### src/rtl/npu_spi_pkg.sv
// Shared types for the SPI transaction sequencer: commands, FSM states,
// header field positions and the tile-access request entry.
package npu_spi_pkg;

    typedef enum logic [7:0] {
        CMD_NOP   = 8'h00,
        CMD_WRITE = 8'h01,
        CMD_READ  = 8'h02,
        CMD_EXEC  = 8'h03,
        CMD_CLR   = 8'h04
    } cmd_e;

    typedef enum logic [1:0] {
        ST_IDLE    = 2'd0,
        ST_WR_DATA = 2'd1,
        ST_RD_GEN  = 2'd2
    } state_e;

    localparam int CMD_MSB  = 23;
    localparam int CMD_LSB  = 16;
    localparam int TI_MSB   = 15;
    localparam int TI_LSB   = 13;
    localparam int TJ_MSB   = 12;
    localparam int TJ_LSB   = 10;
    localparam int OP_MSB   = 9;
    localparam int OP_LSB   = 7;
    localparam int LEN_MSB  = 3;
    localparam int LEN_LSB  = 0;
    localparam int BYTE_MSB = 7;
    localparam int BYTE_LSB = 0;

    typedef struct packed {
        logic       we;
        logic [2:0] tile_i;
        logic [2:0] tile_j;
        logic [2:0] op;
        logic [3:0] addr;
        logic [7:0] wdata;
    } req_entry_t;

    function automatic req_entry_t make_entry(
        input logic       we,
        input logic [2:0] tile_i,
        input logic [2:0] tile_j,
        input logic [2:0] op,
        input logic [3:0] addr,
        input logic [7:0] wdata
    );
        req_entry_t e;
        e.we     = we;
        e.tile_i = tile_i;
        e.tile_j = tile_j;
        e.op     = op;
        e.addr   = addr;
        e.wdata  = wdata;
        return e;
    endfunction

endpackage

### src/rtl/spi_req_fifo.sv
// Synchronous request queue of req_entry_t; a push into a full queue is
// accepted only when a pop happens in the same cycle.
module spi_req_fifo
    import npu_spi_pkg::*;
#(
    parameter  int DEPTH = 4,
    localparam int AW    = $clog2(DEPTH)
) (
    input  logic       clk,
    input  logic       rst_n,
    input  logic       push,
    input  req_entry_t push_data,
    input  logic       pop,
    output req_entry_t head,
    output logic       full,
    output logic       empty,
    output logic [AW:0] count
);

    req_entry_t      mem_q [DEPTH];
    logic [AW-1:0]   wr_ptr_q, wr_ptr_d;
    logic [AW-1:0]   rd_ptr_q, rd_ptr_d;
    logic [AW:0]     count_q, count_d;
    logic            do_push_s, do_pop_s;

    assign full      = (count_q == (AW+1)'(DEPTH));
    assign empty     = (count_q == '0);
    assign count     = count_q;
    assign head      = mem_q[rd_ptr_q];
    assign do_pop_s  = pop && !empty;
    assign do_push_s = push && (!full || do_pop_s);

    // Pointer and occupancy next-state
    always_comb begin
        wr_ptr_d = wr_ptr_q;
        rd_ptr_d = rd_ptr_q;
        count_d  = count_q;
        if (do_push_s) begin
            wr_ptr_d = wr_ptr_q + AW'(1);
        end else begin
            wr_ptr_d = wr_ptr_q;
        end
        if (do_pop_s) begin
            rd_ptr_d = rd_ptr_q + AW'(1);
        end else begin
            rd_ptr_d = rd_ptr_q;
        end
        case ({do_push_s, do_pop_s})
            2'b10:   count_d = count_q + (AW+1)'(1);
            2'b01:   count_d = count_q - (AW+1)'(1);
            default: count_d = count_q;
        endcase
    end

    // Pointer and occupancy registers
    always_ff @(posedge clk or negedge rst_n) begin
        if (!rst_n) begin
            wr_ptr_q <= '0;
            rd_ptr_q <= '0;
            count_q  <= '0;
        end else begin
            wr_ptr_q <= wr_ptr_d;
            rd_ptr_q <= rd_ptr_d;
            count_q  <= count_d;
        end
    end

    // Entry storage; contents are don't-care while the slot is unoccupied
    always_ff @(posedge clk) begin
        if (do_push_s) begin
            mem_q[wr_ptr_q] <= push_data;
        end
    end

endmodule

### src/rtl/spi_txn_sequencer.sv
// Turns received 24-bit SPI frames into queued tile-access requests and
// returns read data as MISO bytes.
module spi_txn_sequencer
    import npu_spi_pkg::*;
#(
    parameter int FIFO_DEPTH = 4
) (
    input  logic        sclk,
    input  logic        rst_n,
    input  logic        cs_n,
    input  logic        frm_valid,
    input  logic [23:0] frm_data,
    output logic        acc_req,
    input  logic        acc_gnt,
    output logic        acc_we,
    output logic [2:0]  acc_tile_i,
    output logic [2:0]  acc_tile_j,
    output logic [2:0]  acc_op,
    output logic [3:0]  acc_addr,
    output logic [7:0]  acc_wdata,
    input  logic        acc_rvalid,
    input  logic [7:0]  acc_rdata,
    output logic [7:0]  tx_byte,
    output logic        tx_load,
    output logic        busy,
    output logic        err_ovf,
    output logic        err_cmd
);

    localparam int CW = $clog2(FIFO_DEPTH) + 1;

    state_e        state_q, state_d;
    logic [3:0]    cnt_q, cnt_d, len_q, len_d;
    logic [2:0]    ti_q, ti_d, tj_q, tj_d, op_q, op_d;
    logic          err_ovf_q, err_ovf_d, err_cmd_q, err_cmd_d;
    logic [7:0]    tx_byte_q, tx_byte_d;
    logic          tx_load_q, tx_load_d;

    logic [7:0]    hdr_cmd_s;
    logic [2:0]    hdr_ti_s, hdr_tj_s, hdr_op_s;
    logic [3:0]    hdr_len_s;
    logic [7:0]    data_byte_s;
    logic          push_s, pop_s, can_push_s, last_beat_s;
    logic          fifo_full_s, fifo_empty_s;
    logic [CW-1:0] fifo_count_s;
    req_entry_t    push_entry_s, head_s, acc_head_s;

    assign hdr_cmd_s   = frm_data[CMD_MSB:CMD_LSB];
    assign hdr_ti_s    = frm_data[TI_MSB:TI_LSB];
    assign hdr_tj_s    = frm_data[TJ_MSB:TJ_LSB];
    assign hdr_op_s    = frm_data[OP_MSB:OP_LSB];
    assign hdr_len_s   = frm_data[LEN_MSB:LEN_LSB];
    assign data_byte_s = frm_data[BYTE_MSB:BYTE_LSB];

    assign pop_s       = acc_req && acc_gnt;
    assign can_push_s  = !fifo_full_s || pop_s;
    assign last_beat_s = (cnt_q == len_q);

    spi_req_fifo #(.DEPTH(FIFO_DEPTH)) u_fifo (
        .clk       (sclk),
        .rst_n     (rst_n),
        .push      (push_s),
        .push_data (push_entry_s),
        .pop       (pop_s),
        .head      (head_s),
        .full      (fifo_full_s),
        .empty     (fifo_empty_s),
        .count     (fifo_count_s)
    );

    // Fields read as zero while nothing is queued so reset leaves them at 0
    assign acc_head_s = fifo_empty_s ? '0 : head_s;
    assign acc_req    = !fifo_empty_s;
    assign acc_we     = acc_head_s.we;
    assign acc_tile_i = acc_head_s.tile_i;
    assign acc_tile_j = acc_head_s.tile_j;
    assign acc_op     = acc_head_s.op;
    assign acc_addr   = acc_head_s.addr;
    assign acc_wdata  = acc_head_s.wdata;

    assign busy    = (state_q != ST_IDLE) || (fifo_count_s != '0);
    assign err_ovf = err_ovf_q;
    assign err_cmd = err_cmd_q;
    assign tx_byte = tx_byte_q;
    assign tx_load = tx_load_q;

    // FSM state register
    always_ff @(posedge sclk or negedge rst_n) begin
        if (!rst_n) begin
            state_q <= ST_IDLE;
        end else begin
            state_q <= state_d;
        end
    end

    // FSM next state; cs_n high aborts any burst
    always_comb begin
        state_d = state_q;
        case (state_q)
            ST_IDLE: begin
                if (frm_valid && (hdr_cmd_s == CMD_WRITE)) begin
                    state_d = ST_WR_DATA;
                end else if (frm_valid && (hdr_cmd_s == CMD_READ)) begin
                    state_d = ST_RD_GEN;
                end else begin
                    state_d = ST_IDLE;
                end
            end
            ST_WR_DATA: begin
                if (cs_n) begin
                    state_d = ST_IDLE;
                end else if (frm_valid && can_push_s && last_beat_s) begin
                    state_d = ST_IDLE;
                end else begin
                    state_d = ST_WR_DATA;
                end
            end
            ST_RD_GEN: begin
                if (cs_n) begin
                    state_d = ST_IDLE;
                end else if (can_push_s && last_beat_s) begin
                    state_d = ST_IDLE;
                end else begin
                    state_d = ST_RD_GEN;
                end
            end
            default: state_d = ST_IDLE;
        endcase
    end

    // FSM outputs: queue pushes, beat counter, header latch, error flags
    always_comb begin
        push_s       = 1'b0;
        push_entry_s = '0;
        cnt_d        = cnt_q;
        len_d        = len_q;
        ti_d         = ti_q;
        tj_d         = tj_q;
        op_d         = op_q;
        err_ovf_d    = err_ovf_q;
        err_cmd_d    = err_cmd_q;
        case (state_q)
            ST_IDLE: begin
                if (frm_valid) begin
                    case (hdr_cmd_s)
                        CMD_NOP: begin
                            cnt_d = cnt_q;
                        end
                        CMD_WRITE, CMD_READ: begin
                            ti_d  = hdr_ti_s;
                            tj_d  = hdr_tj_s;
                            op_d  = hdr_op_s;
                            len_d = hdr_len_s;
                            cnt_d = 4'd0;
                        end
                        CMD_EXEC: begin
                            push_entry_s = make_entry(1'b0, hdr_ti_s, hdr_tj_s, hdr_op_s, 4'd0, 8'd0);
                            if (can_push_s) begin
                                push_s = 1'b1;
                            end else begin
                                err_ovf_d = 1'b1;
                            end
                        end
                        CMD_CLR: begin
                            err_ovf_d = 1'b0;
                            err_cmd_d = 1'b0;
                        end
                        default: err_cmd_d = 1'b1;
                    endcase
                end else begin
                    cnt_d = cnt_q;
                end
            end
            ST_WR_DATA: begin
                push_entry_s = make_entry(1'b1, ti_q, tj_q, op_q, cnt_q, data_byte_s);
                if (!cs_n && frm_valid) begin
                    if (can_push_s) begin
                        push_s = 1'b1;
                        cnt_d  = last_beat_s ? cnt_q : cnt_q + 4'd1;
                    end else begin
                        err_ovf_d = 1'b1;
                    end
                end else begin
                    cnt_d = cnt_q;
                end
            end
            ST_RD_GEN: begin
                push_entry_s = make_entry(1'b0, ti_q, tj_q, op_q, cnt_q, 8'd0);
                if (!cs_n) begin
                    if (frm_valid) begin
                        err_cmd_d = 1'b1;
                    end else begin
                        err_cmd_d = err_cmd_q;
                    end
                    if (can_push_s) begin
                        push_s = 1'b1;
                        cnt_d  = last_beat_s ? cnt_q : cnt_q + 4'd1;
                    end else begin
                        cnt_d = cnt_q;
                    end
                end else begin
                    cnt_d = cnt_q;
                end
            end
            default: begin
                push_s = 1'b0;
            end
        endcase
    end

    // Burst context and sticky error flags
    always_ff @(posedge sclk or negedge rst_n) begin
        if (!rst_n) begin
            cnt_q     <= 4'd0;
            len_q     <= 4'd0;
            ti_q      <= 3'd0;
            tj_q      <= 3'd0;
            op_q      <= 3'd0;
            err_ovf_q <= 1'b0;
            err_cmd_q <= 1'b0;
        end else begin
            cnt_q     <= cnt_d;
            len_q     <= len_d;
            ti_q      <= ti_d;
            tj_q      <= tj_d;
            op_q      <= op_d;
            err_ovf_q <= err_ovf_d;
            err_cmd_q <= err_cmd_d;
        end
    end

    // Read-return capture for the MISO shifter
    always_comb begin
        tx_load_d = acc_rvalid;
        if (acc_rvalid) begin
            tx_byte_d = acc_rdata;
        end else begin
            tx_byte_d = tx_byte_q;
        end
    end

    // Read-return registers
    always_ff @(posedge sclk or negedge rst_n) begin
        if (!rst_n) begin
            tx_byte_q <= 8'h00;
            tx_load_q <= 1'b0;
        end else begin
            tx_byte_q <= tx_byte_d;
            tx_load_q <= tx_load_d;
        end
    end

endmodule

### config.mk
export PLATFORM = ihp-sg13g2
export DESIGN_NAME = spi_txn_sequencer
export DESIGN_NICKNAME = d
export VERILOG_FILES = /design/src/rtl/npu_spi_pkg.sv /design/src/rtl/spi_req_fifo.sv /design/src/rtl/spi_txn_sequencer.sv
export SDC_FILE = /design/constraint.sdc
export NUM_CORES = 1
export LEC_CHECK = 0
export CORE_ASPECT_RATIO = 2
export CORE_MARGIN = 20
export CORE_UTILIZATION = 55
export DETAILED_ROUTE_END_ITERATION = 7
export DONT_BUFFER_PORTS = 1
export PLACE_DENSITY = 0.7
export SLEW_MARGIN = 5
export SYNTH_ARGS = -nofsm -noshare
export SYNTH_HDL_FRONTEND = slang
export SYNTH_SLANG_ARGS = --single-unit
### constraint.sdc
create_clock -name sclk -period 3.25 [get_ports sclk]
set_input_delay 0.1625 -clock sclk [delete_from_list [all_inputs] [get_ports sclk]]
set_output_delay 0.1625 -clock sclk [all_outputs]
set_load 0.01 [all_outputs]
### ihp-sg13g2_excerpts/config.mk
# From ihp-sg13g2/config.mk (excerpt)
# The design's config.mk overrides what is set with ?=.
export DONT_USE_CELLS += \
sg13g2_lgcp_1 \
sg13g2_sighold \
sg13g2_slgcp_1 \
sg13g2_dfrbp_2
export IO_PLACER_V ?= Metal2
export IO_PLACER_H ?= Metal3
export CORE_MARGIN ?= 17.5
export PLACE_DENSITY ?= 0.65
export MIN_ROUTING_LAYER    ?= Metal2
export MAX_ROUTING_LAYER    ?= Metal5
### ihp-sg13g2_excerpts/tech.lef
# From ihp-sg13g2/lef/sg13g2_tech.lef (excerpt)
LAYER Metal2
  TYPE ROUTING ;
  DIRECTION VERTICAL ;
  PITCH 0.48 ;
  WIDTH 0.20 ;
END Metal2
LAYER Metal3
  TYPE ROUTING ;
  DIRECTION HORIZONTAL ;
  PITCH 0.42 ;
  WIDTH 0.20 ;
END Metal3
LAYER Metal4
  TYPE ROUTING ;
  DIRECTION VERTICAL ;
  PITCH 0.48 ;
  WIDTH 0.20 ;
END Metal4
LAYER Metal5
  TYPE ROUTING ;
  DIRECTION HORIZONTAL ;
  PITCH 0.42 ;
  WIDTH 0.20 ;
END Metal5
# From ihp-sg13g2/lef/sg13g2_stdcell.lef (excerpt)
SITE CoreSite
  CLASS CORE ;
  SIZE 0.48 BY 3.78 ;
END CoreSite
### ihp-sg13g2_excerpts/setRC.tcl
# From ihp-sg13g2/setRC.tcl (excerpt)
# kohm/um and pF/um, for estimates until the routed wires are extracted.
set_layer_rc -layer Metal2 -resistance 2.53519E-03 -capacitance 1.69121E-04
set_layer_rc -layer Metal3 -resistance 1.54329E-03 -capacitance 1.82832E-04
set_layer_rc -layer Metal4 -resistance 6.31424E-04 -capacitance 1.66454E-04
set_layer_rc -layer Metal5 -resistance 6.84051E-04 -capacitance 8.57431E-05
set_wire_rc -signal -resistance 2.07259E-03 -capacitance 1.73072E-04
set_wire_rc -clock -resistance 2.48603E-03 -capacitance 1.44812E-04
### ihp-sg13g2_excerpts/cells.lib
/* An excerpt, not the whole library; the values are those that the flow read. Cells: for some kinds
   of gate, the type with the most total area after synthesis of run 1. It also covers part of the
   worst setup path after synthesis of run 1. Delay tables are given for some arcs of that path. Of
   an arc's conditions, only those that set its delay on the path are kept. The other tables are
   samples, cut to their first index points. Everything else is left out. */
/* ihp-sg13g2/lib/sg13g2_stdcell_typ_1p20V_25C.lib */
library (sg13g2_stdcell_typ_1p20V_25C) {
  delay_model : table_lookup;
  capacitive_load_unit (1,pf);
  leakage_power_unit : "1pW";
  time_unit : "1ns";
  voltage_unit : "1V";
  nom_temperature : 25;
  nom_voltage : 1.2;
  operating_conditions (sg13g2_stdcell_typ_1p20V_25C) {
    process : 1;
    temperature : 25;
    voltage : 1.2;
  }
  power_lut_template (POWER_7x7ds1) {
    variable_1 : input_transition_time;
    variable_2 : total_output_net_capacitance;
  }
  lu_table_template (TIMING_DELAY_7x7ds1) {
    variable_1 : input_net_transition;
    variable_2 : total_output_net_capacitance;
  }
  power_lut_template (passive_POWER_7x1ds1) {
    variable_1 : input_transition_time;
  }
  cell (sg13g2_a21oi_1) {
    area : 9.072;
    cell_leakage_power : 114.477;
    pin (Y) {
      direction : "output";
      function : "!((A1*A2)+B1)";
    }
    pin (A1) {
      direction : "input";
      capacitance : 0.00301392;
    }
    pin (A2) {
      direction : "input";
      capacitance : 0.00304949;
    }
    pin (B1) {
      direction : "input";
      capacitance : 0.00287829;
    }
  }
  cell (sg13g2_and2_1) {
    area : 9.072;
    cell_leakage_power : 137.61;
    pin (X) {
      direction : "output";
      function : "(A*B)";
    }
    pin (A) {
      direction : "input";
      capacitance : 0.00254256;
    }
    pin (B) {
      direction : "input";
      capacitance : 0.00253612;
    }
  }
  cell (sg13g2_dfrbpq_1) {
    area : 48.9888;
    cell_leakage_power : 510.516;
    pin (Q) {
      direction : "output";
      function : "IQ";
    }
    pin (CLK) {
      direction : "input";
      capacitance : 0.00276968;
      internal_power () {
        rise_power (passive_POWER_7x1ds1) {
          index_1 ("0.0186, 0.0966");
          values ( \
            "0.0110468, 0.0106605" \
          );
        }
      }
    }
    pin (D) {
      direction : "input";
      capacitance : 0.00141962;
    }
    pin (RESET_B) {
      direction : "input";
      capacitance : 0.00508666;
    }
    ff (IQ,IQN) {
      clear : "RESET_B'";
      clocked_on : "CLK";
      next_state : "D";
    }
  }
  cell (sg13g2_mux2_1) {
    area : 18.144;
    cell_leakage_power : 246.339;
    pin (X) {
      direction : "output";
      function : "(!S*A0)+(S*A1)";
      timing () {
        related_pin : "S";
        timing_sense : negative_unate;
        timing_type : combinational;
        when : "(A0 * !A1)";
        cell_fall (TIMING_DELAY_7x7ds1) {
          index_1 ("0.0186, 0.0966, 0.174, 0.3294, 0.6408, 1.263, 2.5074");
          index_2 ("0.001, 0.0234, 0.039, 0.0648, 0.108, 0.18, 0.3");
          values ( \
            "0.138607, 0.204684, 0.240811, 0.299048, 0.395457, 0.555442, 0.821987", \
            "0.171992, 0.237997, 0.274246, 0.332492, 0.428918, 0.58914, 0.855724", \
            "0.193266, 0.259153, 0.295551, 0.353757, 0.450214, 0.610351, 0.876965", \
            "0.223782, 0.289763, 0.326061, 0.384371, 0.480781, 0.640974, 0.90745", \
            "0.268417, 0.334422, 0.370815, 0.429111, 0.525507, 0.685743, 0.952196", \
            "0.330238, 0.396961, 0.433315, 0.491585, 0.588106, 0.748273, 1.01484", \
            "0.412935, 0.481315, 0.517845, 0.576458, 0.672935, 0.833431, 1.0999" \
          );
        }
      }
      internal_power () {
        related_pin : "S";
        rise_power (POWER_7x7ds1) {
          index_1 ("0.0186, 0.0966");
          index_2 ("0.001, 0.0234, 0.039");
          values ( \
            "0.00907677, 0.00945737, 0.00948487", \
            "0.00898543, 0.00934673, 0.00940513" \
          );
        }
      }
    }
    pin (A0) {
      direction : "input";
      capacitance : 0.00278055;
    }
    pin (A1) {
      direction : "input";
      capacitance : 0.00288461;
    }
    pin (S) {
      direction : "input";
      capacitance : 0.00505031;
    }
  }
  cell (sg13g2_nand2b_1) {
    area : 9.072;
    pin (Y) {
      direction : "output";
      function : "!(!A_N*B)";
      timing () {
        related_pin : "A_N";
        timing_sense : positive_unate;
        timing_type : combinational;
        cell_fall (TIMING_DELAY_7x7ds1) {
          index_1 ("0.0186, 0.0966, 0.174, 0.3294, 0.6408, 1.263, 2.5074");
          index_2 ("0.001, 0.0234, 0.039, 0.0648, 0.108, 0.18, 0.3");
          values ( \
            "0.0626503, 0.158686, 0.222765, 0.32854, 0.505194, 0.799829, 1.29049", \
            "0.0948581, 0.191487, 0.25572, 0.361616, 0.538731, 0.83314, 1.32399", \
            "0.11484, 0.211766, 0.276001, 0.381948, 0.558875, 0.853438, 1.34449", \
            "0.142651, 0.240671, 0.305152, 0.411212, 0.588038, 0.882696, 1.37386", \
            "0.179495, 0.280579, 0.34457, 0.450354, 0.627321, 0.922105, 1.41301", \
            "0.224471, 0.333789, 0.397423, 0.502937, 0.67897, 0.973889, 1.46451", \
            "0.27708, 0.403655, 0.467955, 0.573956, 0.750569, 1.04411, 1.53455" \
          );
        }
      }
    }
    pin (A_N) {
      direction : "input";
      capacitance : 0.00224218;
    }
    pin (B) {
      direction : "input";
      capacitance : 0.00302537;
    }
  }
  cell (sg13g2_nor2_1) {
    area : 7.2576;
    cell_leakage_power : 82.9235;
    pin (Y) {
      direction : "output";
      function : "!(A+B)";
    }
    pin (A) {
      direction : "input";
      capacitance : 0.00304068;
    }
    pin (B) {
      direction : "input";
      capacitance : 0.00291906;
    }
  }
}
; ---- Word-level counts from Yosys, hierarchy flattened
; Memories as Yosys holds them, arrays and structs flattened.
; Index checks and enable logic that the tools add are counted.
[word_totals]
mem_bits_rw = 88
mem_count = 1
inputBits = 38
ff_bits = 37
[classes]
n_addsub = 5
eq_ne = 17
muxes = 37
n_reduce_logical = 30
[memory_table]
columns = name, words, word_bits, rd, rd_clocked_by_memory_dff, wr, line_no
row1 = u_fifo.mem_q, 4, 22, 1, 0, 1, spi_req_fifo.sv:20  ; req_entry_t mem_q [DEPTH];
[ops]
columns = op, n
row1 = case mux 22 bit (3 select lines), 1
row2 = two-way mux 21 bit, 2
row3 = two-way mux 4 bit, 6
row4 = two-way mux 22 bit, 1
row5 = "equality test 8 x 2 -> 1 bit, second input constant", 2
row6 = two-way mux 1 bit, 15
row7 = "!= test 2 bit, second input constant", 6
row8 = case mux 4 bit (3 select lines), 1
row9 = AND reduction 5 bit, 2
row10 = logical AND 1 bit, 9
row11 = "equality test 8 x 1 -> 1 bit, second input constant", 1
row12 = "equality test 8 x 3 -> 1 bit, second input constant", 1
row13 = logical NOT 8 bit, 1
row14 = two-way mux 2 bit, 4
row15 = case mux 1 bit (2 select lines), 4
row16 = nonzero test 2 bit, 4
row17 = case mux 2 bit (3 select lines), 1
row18 = case mux 3 bit (2 select lines), 1
row19 = nonzero test 3 bit, 2
row20 = "adder 2 x 1 -> 2 bit, second input constant", 2
row21 = "adder 4 x 1 -> 4 bit, second input constant", 1
row22 = "equality test 2 x 1 -> 1 bit, second input constant", 2
row23 = "equality test 2 bit, second input constant", 2
row24 = equality test 4 bit, 1
row25 = other kinds (13), 17

; ---- Logic depth before layout (Yosys ltp)
; Gate-level depths: netlist of run 1.
[depth]
depth_word = 11
depth_mapped = 10

; ---- Cells and area by module
; From an unflattened synthesis of run 1, not the netlist that was laid out.
[hier_totals]
hier_cells = 471
hier_area_um2 = 11049.5
[modules_own_cells]
columns = module, seq_area_each_um2, area_per_inst_um2, instances, cells_each
row1 = spi_req_fifo, 4653.9, 7899.9, 1, 264
row2 = spi_txn_sequencer, 1469.7, 3149.7, 1, 207

; ---- Worst setup path before layout of run 1
; OpenSTA, ideal clock, no wires.
[synth_timing]
path_kind = flip-flop to flip-flop
start = reg state_q[0]
end = mem u_fifo.mem_q[1][9] in the netlist's numbering
required_time_ns = 3.128
arrival_time_ns = 1.221
path_stages_with_launch = 10
period_less_slack_ns = 1.343
path_buffers = 5
path_slack_ns = 1.907
path_cell_list = dfrbpq_1 buf_8 nand2b_1 buf_4 or4_1 buf_4 a221oi_1 buf_2 buf_8 mux2_1
[synth_via]
elab_chain_len = 5
word_cells_on_any_way = 8
cone_classes = eq/ne (2) / mux (4) / reduce/logical (2)
[synth_rtl]
columns = item, line_no
row1 = start: declaration, spi_txn_sequencer.sv:32  ; state_e state_q, state_d;
row2 = start signal: assignment, spi_txn_sequencer.sv:92  ; state_q <= state_d;
row3 = "equality test 2 bit, or another cell as far along", spi_txn_sequencer.sv:142  ; case (state_q)
row4 = case mux 1 bit (3 select lines), spi_txn_sequencer.sv:142
row5 = logical AND 1 bit, spi_req_fifo.sv:31  ; assign do_push_s = push && (!full || do_pop_s);
row6 = two-way mux 1 bit, spi_req_fifo.sv:70  ; if (do_push_s) begin
row7 = two-way mux 1 bit (not written as such), spi_req_fifo.sv:71  ; mem_q[wr_ptr_q] <= push_data;
row8 = end: declaration, spi_req_fifo.sv:20
; Several ways; a longest one is shown, not always the timed one.

; ---- Worst setup path in the final report of run 1
[layout_timing]
start = reg state_q[0]
end = mem u_fifo.mem_q[2][17] in the netlist's numbering
; Same word-level chain as after synthesis.

; ---- Use of the excerpt's cells after synthesis of run 1
[synth_cell_usage]
columns = cell, n, area_um2
row1 = dfrbpq_1, 125, 6123.6
row2 = mux2_1, 74, 1342.7
row3 = a21oi_1, 47, 426.4
row4 = nor2_1, 46, 333.8
row5 = and2_1, 36, 326.6
row6 = nand2b_1, 9, 81.6
row7 = types not in the excerpt (26), 158, 2316.5
row8 = all cells, 495, 10951.3

; ---- Worst setup path after synthesis of run 1, arc by arc
; OpenSTA, ideal clock, no wires.
[synth_launch]
path_kind = flip-flop to flip-flop
launch_clock_arrival_ns = 0.0000
[synth_arcs]
columns = cell, arc, edges, in_slew_ns, fanout, load_pF, arc_delay_ns, out_arrival_ns
row1 = dfrbpq_1, CLK -> Q, rise -> fall, 0.0000, 1, 0.0084, 0.1635, 0.1635
row2 = buf_8, A -> X, fall -> fall, 0.0358, 8, 0.0202, 0.0780, 0.2415
row3 = nand2b_1, A_N -> Y, fall -> fall, 0.0238, 1, 0.0036, 0.0757, 0.3172
row4 = buf_4, A -> X, fall -> fall, 0.0364, 7, 0.0222, 0.0858, 0.4030
row5 = or4_1, B -> X, fall -> fall, 0.0324, 2, 0.0065, 0.2074, 0.6104
row6 = buf_4, A -> X, fall -> fall, 0.0533, 10, 0.0286, 0.0984, 0.7087
row7 = a221oi_1, B2 -> Y, fall -> rise, 0.0375, 1, 0.0027, 0.1292, 0.8379
row8 = buf_2, A -> X, rise -> rise, 0.1040, 4, 0.0264, 0.1354, 0.9732
row9 = buf_8, A -> X, rise -> rise, 0.0664, 10, 0.0510, 0.0988, 1.0720
row10 = mux2_1, S -> X, rise -> fall, 0.0404, 1, 0.0014, 0.1492, 1.2212
[synth_path_end]
arrival_time_ns = 1.2212
required_time_ns = 3.1281
path_slack_ns = 1.9068

==> run metrics, run 1 <==
num tapcells 0; Total GRT Usage 0.08359; CTS H-tree lvls 5; worst min path class primary input to register; vias 4089; Yosys reg bits ~130; Final period util 0.6265; Die X-Extent between 100 and 150 um; net count reported at finish approximately 710; Remaining DRCs 0; count of final hold-check violations 0; first-pass GRT wire length 30860 um; pwr dens about 350 nW/um^2; Worst Tran Pin Value 665.3 ps; post-synthesis sequential area ratio 0.5592; Core Area between 15000 and 20000 um^2; Congestion Overflow GR 0; non-filler instance count after layout roughly 670; DR vias/cell 6.121; syn avg cell area 22.12 um^2; initial DRC count about 230; clock-pin slew on the worst setup and hold paths ~20 ps; pin count of the biggest net entering global routing 38; aggregate routed wire length about 20000 um; Pins Over Slew Limit 0; clock sinks about 130; Site Rows 52; relative slew slack 0.7347; CTS tree done; worst path arrival time between 2000 and 2500 ps; most frequent cells in the layout dfrbpq_1 (125), tiehi (88), mux2_1 (74); Comb pwr share 0.087; die height 239.6 um; CTS resizes 0; CTS max path bufs 3; HPWL after DPL 14120 um; post-synthesis xor/xnor area fraction 0.01060; Post-Synthesis Cells ~500; clock power share 0.436; initial antenna violation count 0; Post-CTS Setup Bufs 0; Routed WL per cell a little under 30 um; Post-CTS Hold Buffers 31; worst-path fanout max 8; Sequential Power Share 0.477; Startpoint Class register; Starting Density 0.5608; share of cells above drive strength 1 0.07784; compound-cell area share of the yosys netlist 0.07104; Area growth, synth to finish 22.86%; largest family of logic cells by synthesized area multiplexers; CP Class register to register; clock period minus worst slack 2036 ps; root buffer cell buf_8; post-synthesis mux area share 0.1991; Simple-Gate Fraction of Synth Area 0.1122; Antenna Violating Nets Remaining 0; clk_skew 9.787 ps; ANT cells 0; Clock Latency Late Sink ~370 ps; violated checks fanout limit; status complete, but fails checks; CP Capture Type register; LEAKAGE approximately 480 nW; P_sw around 0.00075 W; R2R Setup Slk around 1200 ps; Synth warnings 1; sw frac 0.1612; Internal Pwr Total 0.003920 W; max-fanout violation count 1; peak supply drop between 3000 and 4000 uV; I/O pin count 73; die area 33490 um^2; mapped cell area between 10000 and 15000 um^2; FMAX 0.4911 GHz; total power roughly 0.0047 W; Max Cap Viol 0; gpl congestion ~0.53; First-pass DRT Iterations 4; RSZ-0062 raised after global routing no; commonest non-fill, non-tap cell in the layout dfrbpq_1; Fillers approximately 860; number of distinct library cells after synthesis 32; setup_tns 0 ps; Num CTS Buffers between 40 and 50; Placed Instances approximately 580; Req. time, crit path between 3000 and 4000 ps; vias in the first global route between 4000 and 5000; final setup vio count 0; port bufs 0
## kinds of logic (layout without fill, tap and decap cells)
logic type / after synthesis / count (layout)
AO/OA/AOI/OAI: 78 / 78
XOR/XNOR: 8 / 8
buffers and inverters: 48 / 134
flip-flops: 125 / 125
multiplexers: 96 / 96
other: 1 / 88
AND/OR/NAND/NOR: 139 / 139
## sequential cells by signal (all words and copies together) (netlist names)
name             flops
err_ovf              1
u_fifo.count         3
u_fifo.mem_q        88
u_fifo.wr_ptr_q      2
tx_load              1
err_cmd              1
cnt_q                4
tj_q                 3
tx_byte              8
ti_q                 3
op_q                 3
state_q              2
len_q                4
u_fifo.rd_ptr_q      2
## critical path, stage by stage (launching register included)
cell	delay [ps]
dfrbpq_1	220
nand2b_1	230
or4_1	320
a221oi_1	410
buf_1	250
buf_1	200
buf_1	170
nor2_1	50
a21oi_1	60
## path summary, 6_finish.rpt
path / startpoint / to / depth (start not counted)
worst max-delay path: state_q[0] / u_fifo.mem_q[2][17] / 8
worst min-delay path: frm_data[18] / err_cmd / 3
worst max register to register: state_q[0] / u_fifo.mem_q[2][17] / 8
worst min register to register: u_fifo.mem_q[1][15] / u_fifo.mem_q[1][15] / 2
max in group asynchronous: rst_n / state_q[1] / 5
min in group asynchronous: rst_n / op_q[0] / 2
## cell usage after synthesis, drive strengths merged
cell / instances / area, um^2
o21ai: 9 / 81.65
and3: 2 / 25.40
dfrbpq: 125 / 6124
nand2b: 9 / 81.65
mux2: 74 / 1343
nor2b: 9 / 85.28
nand2: 11 / 79.83
nand3b: 3 / 38.10
nor2: 46 / 333.8
a22oi: 12 / 130.2
a221oi: 7 / 101.6
buf: 43 / 489.9
xor2: 1 / 14.52
tiehi: 1 / 7.258
or4: 4 / 58.06
mux4: 22 / 838.3
nand3: 5 / 45.36
xnor2: 7 / 101.6
nand4: 3 / 32.66
inv: 5 / 27.22
or3: 1 / 12.70
a21oi: 47 / 426.4
nor4: 4 / 54.43
or2: 3 / 27.22
a21o: 3 / 38.10
and2: 36 / 326.6
nor3: 3 / 27.22
## power by group through the flow
stage               logic, W  registers [W]  clock network (W)
finish              0.000408        0.00223            0.00204
global route        0.000429        0.00224            0.00212
CTS                 0.000404        0.00223            0.00205
detailed placement  0.000372        0.00225                  0
global placement    0.000368        0.00224                  0
floorplan           0.000355        0.00222                  0
## metal layers
metal   wire [um]  vias to the layer above  part of all wire  global-route usage
Metal5          0                        -                 0                   0
Metal4        486                        0             0.024            0.001514
Metal3       8176                       64              0.41              0.1189
Metal2      11230                     1882              0.56              0.2268
Metal1          -                     2143                 -                   -
## metrics by stage
step / utilization / setup WS (ps) / instance area (um^2) / hold slack [ps]
6_report: 0.6890 / 1214 / 13460 / 11.47
3_5_place_dp: 0.5826 / 1192 / 11380 / 198.4
4_1_cts: 0.6864 / 1200 / 13400 / 3.783
5_1_grt: 0.6890 / 1030 / 13460 / 10.09
3_3_place_gp: 0.5826 / 1317 / 11380 / 197.4
2_1_floorplan: - / 1907 / 11580 / 194.7
## layout make-up
cell class                      instances  area (um^2)  share of cell area
Tie cell                               88        638.7             0.04746
Inverter                                5        27.22            0.002023
Sequential cell                       125         6124              0.4551
Timing Repair Buffer                   77        841.9             0.06257
Clock buffer                           49         1504              0.1118
Clock inverter                          3        16.33            0.001214
Multi-Input combinational cell        321         4304              0.3198
(Power assumes the default switching activity.)
==> run 2, diff against run 1 <==
clock period = 2 ns   (was 3.25 ns; I/O delays follow)
==> run metrics, run 2 (same netlist as run 1, synthesis figures left out) <==
First-pass DRT Iterations 4 (unchanged); Startpoint Class register; relative slew slack 0.8562 (+0.1216); pin count of the biggest net entering global routing 38 (unchanged); share of cells above drive strength 1 0.08470 (+0.006851); Metal2 Wirelength 11750 um (+4.6%); Top reg by flops u_fifo.mem_q; first-pass GRT wire length 31760 um (+2.9%); worst min path class primary input to register; count of final hold-check violations 0 (unchanged); Worst Tran Pin Value 360.5 ps (-304.8 ps); dpl cell area 11390 um^2 (about the same); gpl congestion 0.5356 (+0.94%); violated checks fanout limit; num tapcells 0 (unchanged); Metal4 wire length 600 um (+23%); CTS H-tree lvls 5 (unchanged); DR vias/cell 6.227 (+1.7%); commonest non-fill, non-tap cell in the layout dfrbpq_1; Num CTS Buffers 49 (unchanged); worst-path fanout max 8 (unchanged); CP Class register to register; Core Area 19530 um^2 (unchanged); Final period util 0.8753 (+0.2488); clock sinks 125 (unchanged); most frequent cells in the layout dfrbpq_1 (125), tiehi (88), mux2_1 (74); Routed WL per cell 30.13 um (+1.2%); Clock Latency Late Sink 370 ps (about the same); Crit. Startpoint state_q[0]; Antenna Violating Nets Remaining 0 (unchanged); ANT cells 0 (unchanged); CP Capture Type register; Max Cap Viol 0 (unchanged); DR WL Metal3 7927 um (-3.0%); initial DRC count 244 (+7.5%); max-fanout violation count 1 (unchanged); setup_tns 0 ps (unchanged); Pins Over Slew Limit 0 (unchanged); status complete, but fails checks; net count reported at finish 710 (+0.71%); die height 239.6 um (unchanged); aggregate routed wire length 20280 um (+1.9%); CTS resizes 0 (unchanged); FMAX 0.5712 GHz (+16%); CTS tree done; Req. time, crit path 2240 ps (-1250 ps); Remaining DRCs 0 (unchanged); I/O pin count 73 (unchanged); CTS max path bufs 3 (unchanged); Fillers 851 (-0.93%); clk_skew 6.159 ps (-3.628 ps); worst path arrival time 2000 ps (-280 ps); reg2reg start state_q[0]; hold path startpoint frm_data[7]; Total GRT Usage 0.08617 (+0.002579); port bufs 0 (unchanged); Post-CTS Hold Buffers 36 (+16%); post-route cell area 13550 um^2 (+0.67%); Area growth, synth to finish 23.69%; vias in the first global route 4496 (+3.8%); peak supply drop 10850 uV (+220%); RSZ-0062 raised after global routing no; pwr dens 561.3 nW/um^2 (+62%); Site Rows 52 (unchanged); clock period minus worst slack 1751 ps (-285.5 ps); HPWL after DPL 14360 um (+1.6%); Post-CTS Setup Bufs 0 (unchanged); Starting Density 0.5608 (unchanged); die area 33490 um^2 (unchanged); vias 4191 (+2.5%); Die X-Extent 139.8 um (unchanged); final setup vio count 0 (unchanged); hold path depth 2 (-1); max reg flops 88 (unchanged); reg2reg path depth 6 (-2); LEAKAGE 477.9 nW (-0.81%); root buffer cell buf_8; Congestion Overflow GR 0 (unchanged); clock-pin slew on the worst setup and hold paths 20 ps (about the same); initial antenna violation count 0 (unchanged)
run 2: cell types whose count changed in the layout (fill, tap and decap cells not counted):
cell	previous run	this run
buf_2	1	6
dlygate4sd3_1	31	36
buf_1	45	40
run 2: report_power, final:
part	internal, W	switching [W]
combinational	0.000463	0.000213
sequential	0.00354	0.0000820
clock	0.00237	0.000934
total	0.00637	0.00123
run 2: per-layer routing:
| metal | global-route usage | part of all wire | up-vias |
|---|---|---|---|
| Metal5 | 0 | 0 | - |
| Metal3 | 0.1170 | 0.39 | 80 |
| Metal2 | 0.2385 | 0.58 | 1953 |
| Metal1 | - | - | 2158 |
| Metal4 | 0.004129 | 0.030 | 0 |
run 2: final timing paths:
check,slack [ps],to
worst max register to register,250,u_fifo.mem_q[1][7]
worst max-delay path,250,u_fifo.mem_q[1][7]
max in group asynchronous,770,tx_byte[7]
worst min-delay path,10,u_fifo.mem_q[2][12]
min in group asynchronous,460,op_q[0]
worst min register to register,300,u_fifo.mem_q[2][18]
run 2: cell type report:
| cell class | count | area (um^2) | share of cell area |
|---|---|---|---|
| Inverter | 5 | 27.22 | 0.002009 |
| Timing Repair Buffer | 82 | 932.6 | 0.06885 |
| Multi-Input combinational cell | 321 | 4304 | 0.3177 |
| Clock inverter | 3 | 16.33 | 0.001205 |
| Sequential cell | 125 | 6124 | 0.4520 |
| Clock buffer | 49 | 1504 | 0.1110 |
| Tie cell | 88 | 638.7 | 0.04715 |
run 2: critical path, cell delays in order (launching register included):
cell      delay, ps
dfrbpq_1        220
nand2b_1        210
or4_1           320
a221oi_1        260
buf_2           190
buf_1           220
mux2_1          210
run 2: per-stage QoR:
step | std cells | power [W] | setup slack [ps] | util | hold slack [ps]
2_1_floorplan | 582 | 0.004178 | 656.8 | - | 132.2
3_3_place_gp | 578 | 0.004243 | 390.2 | 0.5831 | 134.9
3_5_place_dp | 578 | 0.004255 | 344.7 | 0.5831 | 135.1
4_1_cts | 666 | 0.007621 | 263.5 | 0.6910 | 1.346
5_1_grt | 673 | 0.007806 | 174.9 | 0.6936 | 13.18
6_report | 673 | 0.007604 | 249.4 | 0.6936 | 12.02
==> run 3, diff against run 2 <==
GPL_TIMING_DRIVEN = 0   (was unset)
MAX_ROUTING_LAYER = Metal4   (was unset)
SLEW_MARGIN = 20   (was 5)
==> run metrics, run 3 (same netlist as run 1, synthesis figures left out) <==
clock-pin slew on the worst setup and hold paths 20 ps (about the same); Site Rows 52 (unchanged); hold path depth 4 (+2); max-fanout violation count 1 (unchanged); Req. time, crit path 2240 ps (about the same); Remaining DRCs 0 (unchanged); relative slew slack 0.8700 (+0.01375); Top reg by flops u_fifo.mem_q; Final period util 0.9170 (+0.04172); Starting Density 0.5608 (unchanged); I/O pin count 73 (unchanged); busiest grt layer Metal2; CP Class register to register; reg2reg start state_q[0]; CP Capture Type register; DR vias/cell 6.347 (+1.9%); R2R Setup Slk 170 ps (-80 ps); gpl congestion 0.6464 (+21%); Global Route Metal2 Usage 0.2688 (+0.03028); Startpoint Class register; P_sw 0.001240 W (+0.92%); Internal Pwr Total 0.006386 W (+0.17%); RSZ-0062 raised after global routing no; reg2reg path depth 11 (+5); count of final hold-check violations 0 (unchanged); first-pass GRT wire length 33790 um (+6.4%); Comb pwr share 0.096 (+0.007); Die X-Extent 139.8 um (unchanged); final setup vio count 0 (unchanged); Fillers 825 (-3.1%); First-pass DRT Iterations 4 (unchanged); worst r2r dst u_fifo.mem_q[3][5]; vias in the first global route 4620 (+2.8%); hold path startpoint frm_data[18]; max reg flops 88 (unchanged); CTS H-tree lvls 5 (unchanged); Num CTS Buffers 49 (unchanged); Post-CTS Setup Bufs 0 (unchanged); commonest non-fill, non-tap cell in the layout dfrbpq_1; port bufs 0 (unchanged); clock period minus worst slack 1834 ps (+83.43 ps); vias 4443 (+6.0%); status complete, but fails checks; Antenna Violating Nets Remaining 0 (unchanged); aggregate routed wire length 22200 um (+9.5%); clk_skew 2.849 ps (-3.310 ps); Hold WS 18.54 ps (+6.523 ps); worst path arrival time 2080 ps (+80 ps); pin count of the biggest net entering global routing 38 (unchanged); violated checks fanout limit; Pins Over Slew Limit 0 (unchanged); Congestion Overflow GR 0 (unchanged); share of cells above drive strength 1 0.1186 (+0.03388); WHS Endpoint err_ovf; clock power share 0.433 (about the same); Routed WL per cell 31.72 um (+5.3%); pwr dens 548.3 nW/um^2 (-2.3%); worst-path fanout max 8 (unchanged); net count reported at finish 737 (+3.8%); Worst Tran Pin Value 326.1 ps (-34.46 ps); most frequent cells in the layout dfrbpq_1 (125), tiehi (88), mux2_1 (74); die area 33490 um^2 (unchanged); Clock Latency Late Sink 360 ps (about the same); clock sinks 125 (unchanged); Metal4 Use GR 0.005368 (+0.001239); ANT cells 0 (unchanged); Core Area 19530 um^2 (unchanged); CTS max path bufs 3 (unchanged); die height 239.6 um (unchanged); LEAKAGE 467.1 nW (-2.3%); worst min path class primary input to register; CTS tree done; FMAX 0.5452 GHz (-4.5%); peak supply drop 5162 uV (-52%); initial antenna violation count 0 (unchanged); Metal3 GRT Util 0.1148 (-0.002214); Max Cap Viol 0 (unchanged); setup_tns 0 ps (unchanged); Sequential Power Share 0.471 (-0.006); sw frac 0.1626 (+0.001008); HPWL after DPL 16240 um (+13%); initial DRC count 300 (+23%); Area growth, synth to finish 27.00%; Total GRT Usage 0.1283 (+0.04213); root buffer cell buf_8; num tapcells 0 (unchanged)
[run 3: what timing repair did]
item                       4_1_cts  5_1_grt
hold buffers                    34        0
setup endpoints to repair        0       28
hold endpoints to repair       123        0
gates resized for setup          0        8
[run 3: worst max path at each step]
| stage | startpoint | to | cells after the start |
|---|---|---|---|
| finish | state_q[0] | u_fifo.mem_q[3][5] | 11 |
| global route | state_q[0] | u_fifo.mem_q[3][6] | 11 |
| CTS | state_q[0] | u_fifo.mem_q[3][6] | 11 |
| detailed placement | state_q[0] | u_fifo.mem_q[3][8] | 11 |
| global placement | frm_data[22] | u_fifo.mem_q[3][14] | 6 |
| floorplan | state_q[0] | u_fifo.mem_q[1][9] | 9 |
[run 3: power groups by stage]
stage	clock [W]	sequential (W)	combinational, W
floorplan	0	0.00360	0.000577
finish	0.00330	0.00359	0.000729
global route	0.00346	0.00360	0.000766
global placement	0	0.00361	0.000651
detailed placement	0	0.00362	0.000668
CTS	0.00333	0.00360	0.000721
[run 3: metrics by stage]
step | power [W] | setup slack, ps | area [um^2] | cells | utilization
after floorplan | 0.004178 | 656.8 | 11580 | 582 | -
after global placement | 0.004265 | 464.7 | 11580 | 582 | 0.5931
after detailed placement | 0.004286 | 36.37 | 11770 | 608 | 0.6028
after CTS | 0.007650 | 25.63 | 13850 | 694 | 0.7090
after global routing | 0.007827 | 44.55 | 13910 | 700 | 0.7122
final | 0.007626 | 165.9 | 13910 | 700 | 0.7122
[run 3: final cells by class]
| type | count | area [um^2] | area share |
|---|---|---|---|
| flip-flops and latches | 125 | 6124 | 0.4403 |
| inverters | 5 | 27.22 | 0.001957 |
| multi-input cells | 321 | 4311 | 0.3099 |
| repair buffers | 67 | 805.6 | 0.05792 |
| clock inverters | 3 | 16.33 | 0.001174 |
| tie cells | 88 | 638.7 | 0.04592 |
| clock buffers | 49 | 1504 | 0.1081 |
| plain buffers | 42 | 482.6 | 0.03470 |
[run 3: critical path, cell delays in order, from the launching register on]
cell      delay, ps
dfrbpq_1        180
buf_8            80
nand2b_1         80
buf_4            90
or4_1           220
buf_4            90
buf_1           120
a221oi_1        190
buf_2           170
buf_8           100
buf_2           170
mux2_1          200
[run 3: per-layer routing]
| layer | vias to the layer above | wire length [um] |
|---|---|---|
| Metal3 | 165 | 8003 |
| Metal1 | 2209 | - |
| Metal4 | 0 | 1297 |
| Metal5 | - | 0 |
| Metal2 | 2069 | 12900 |
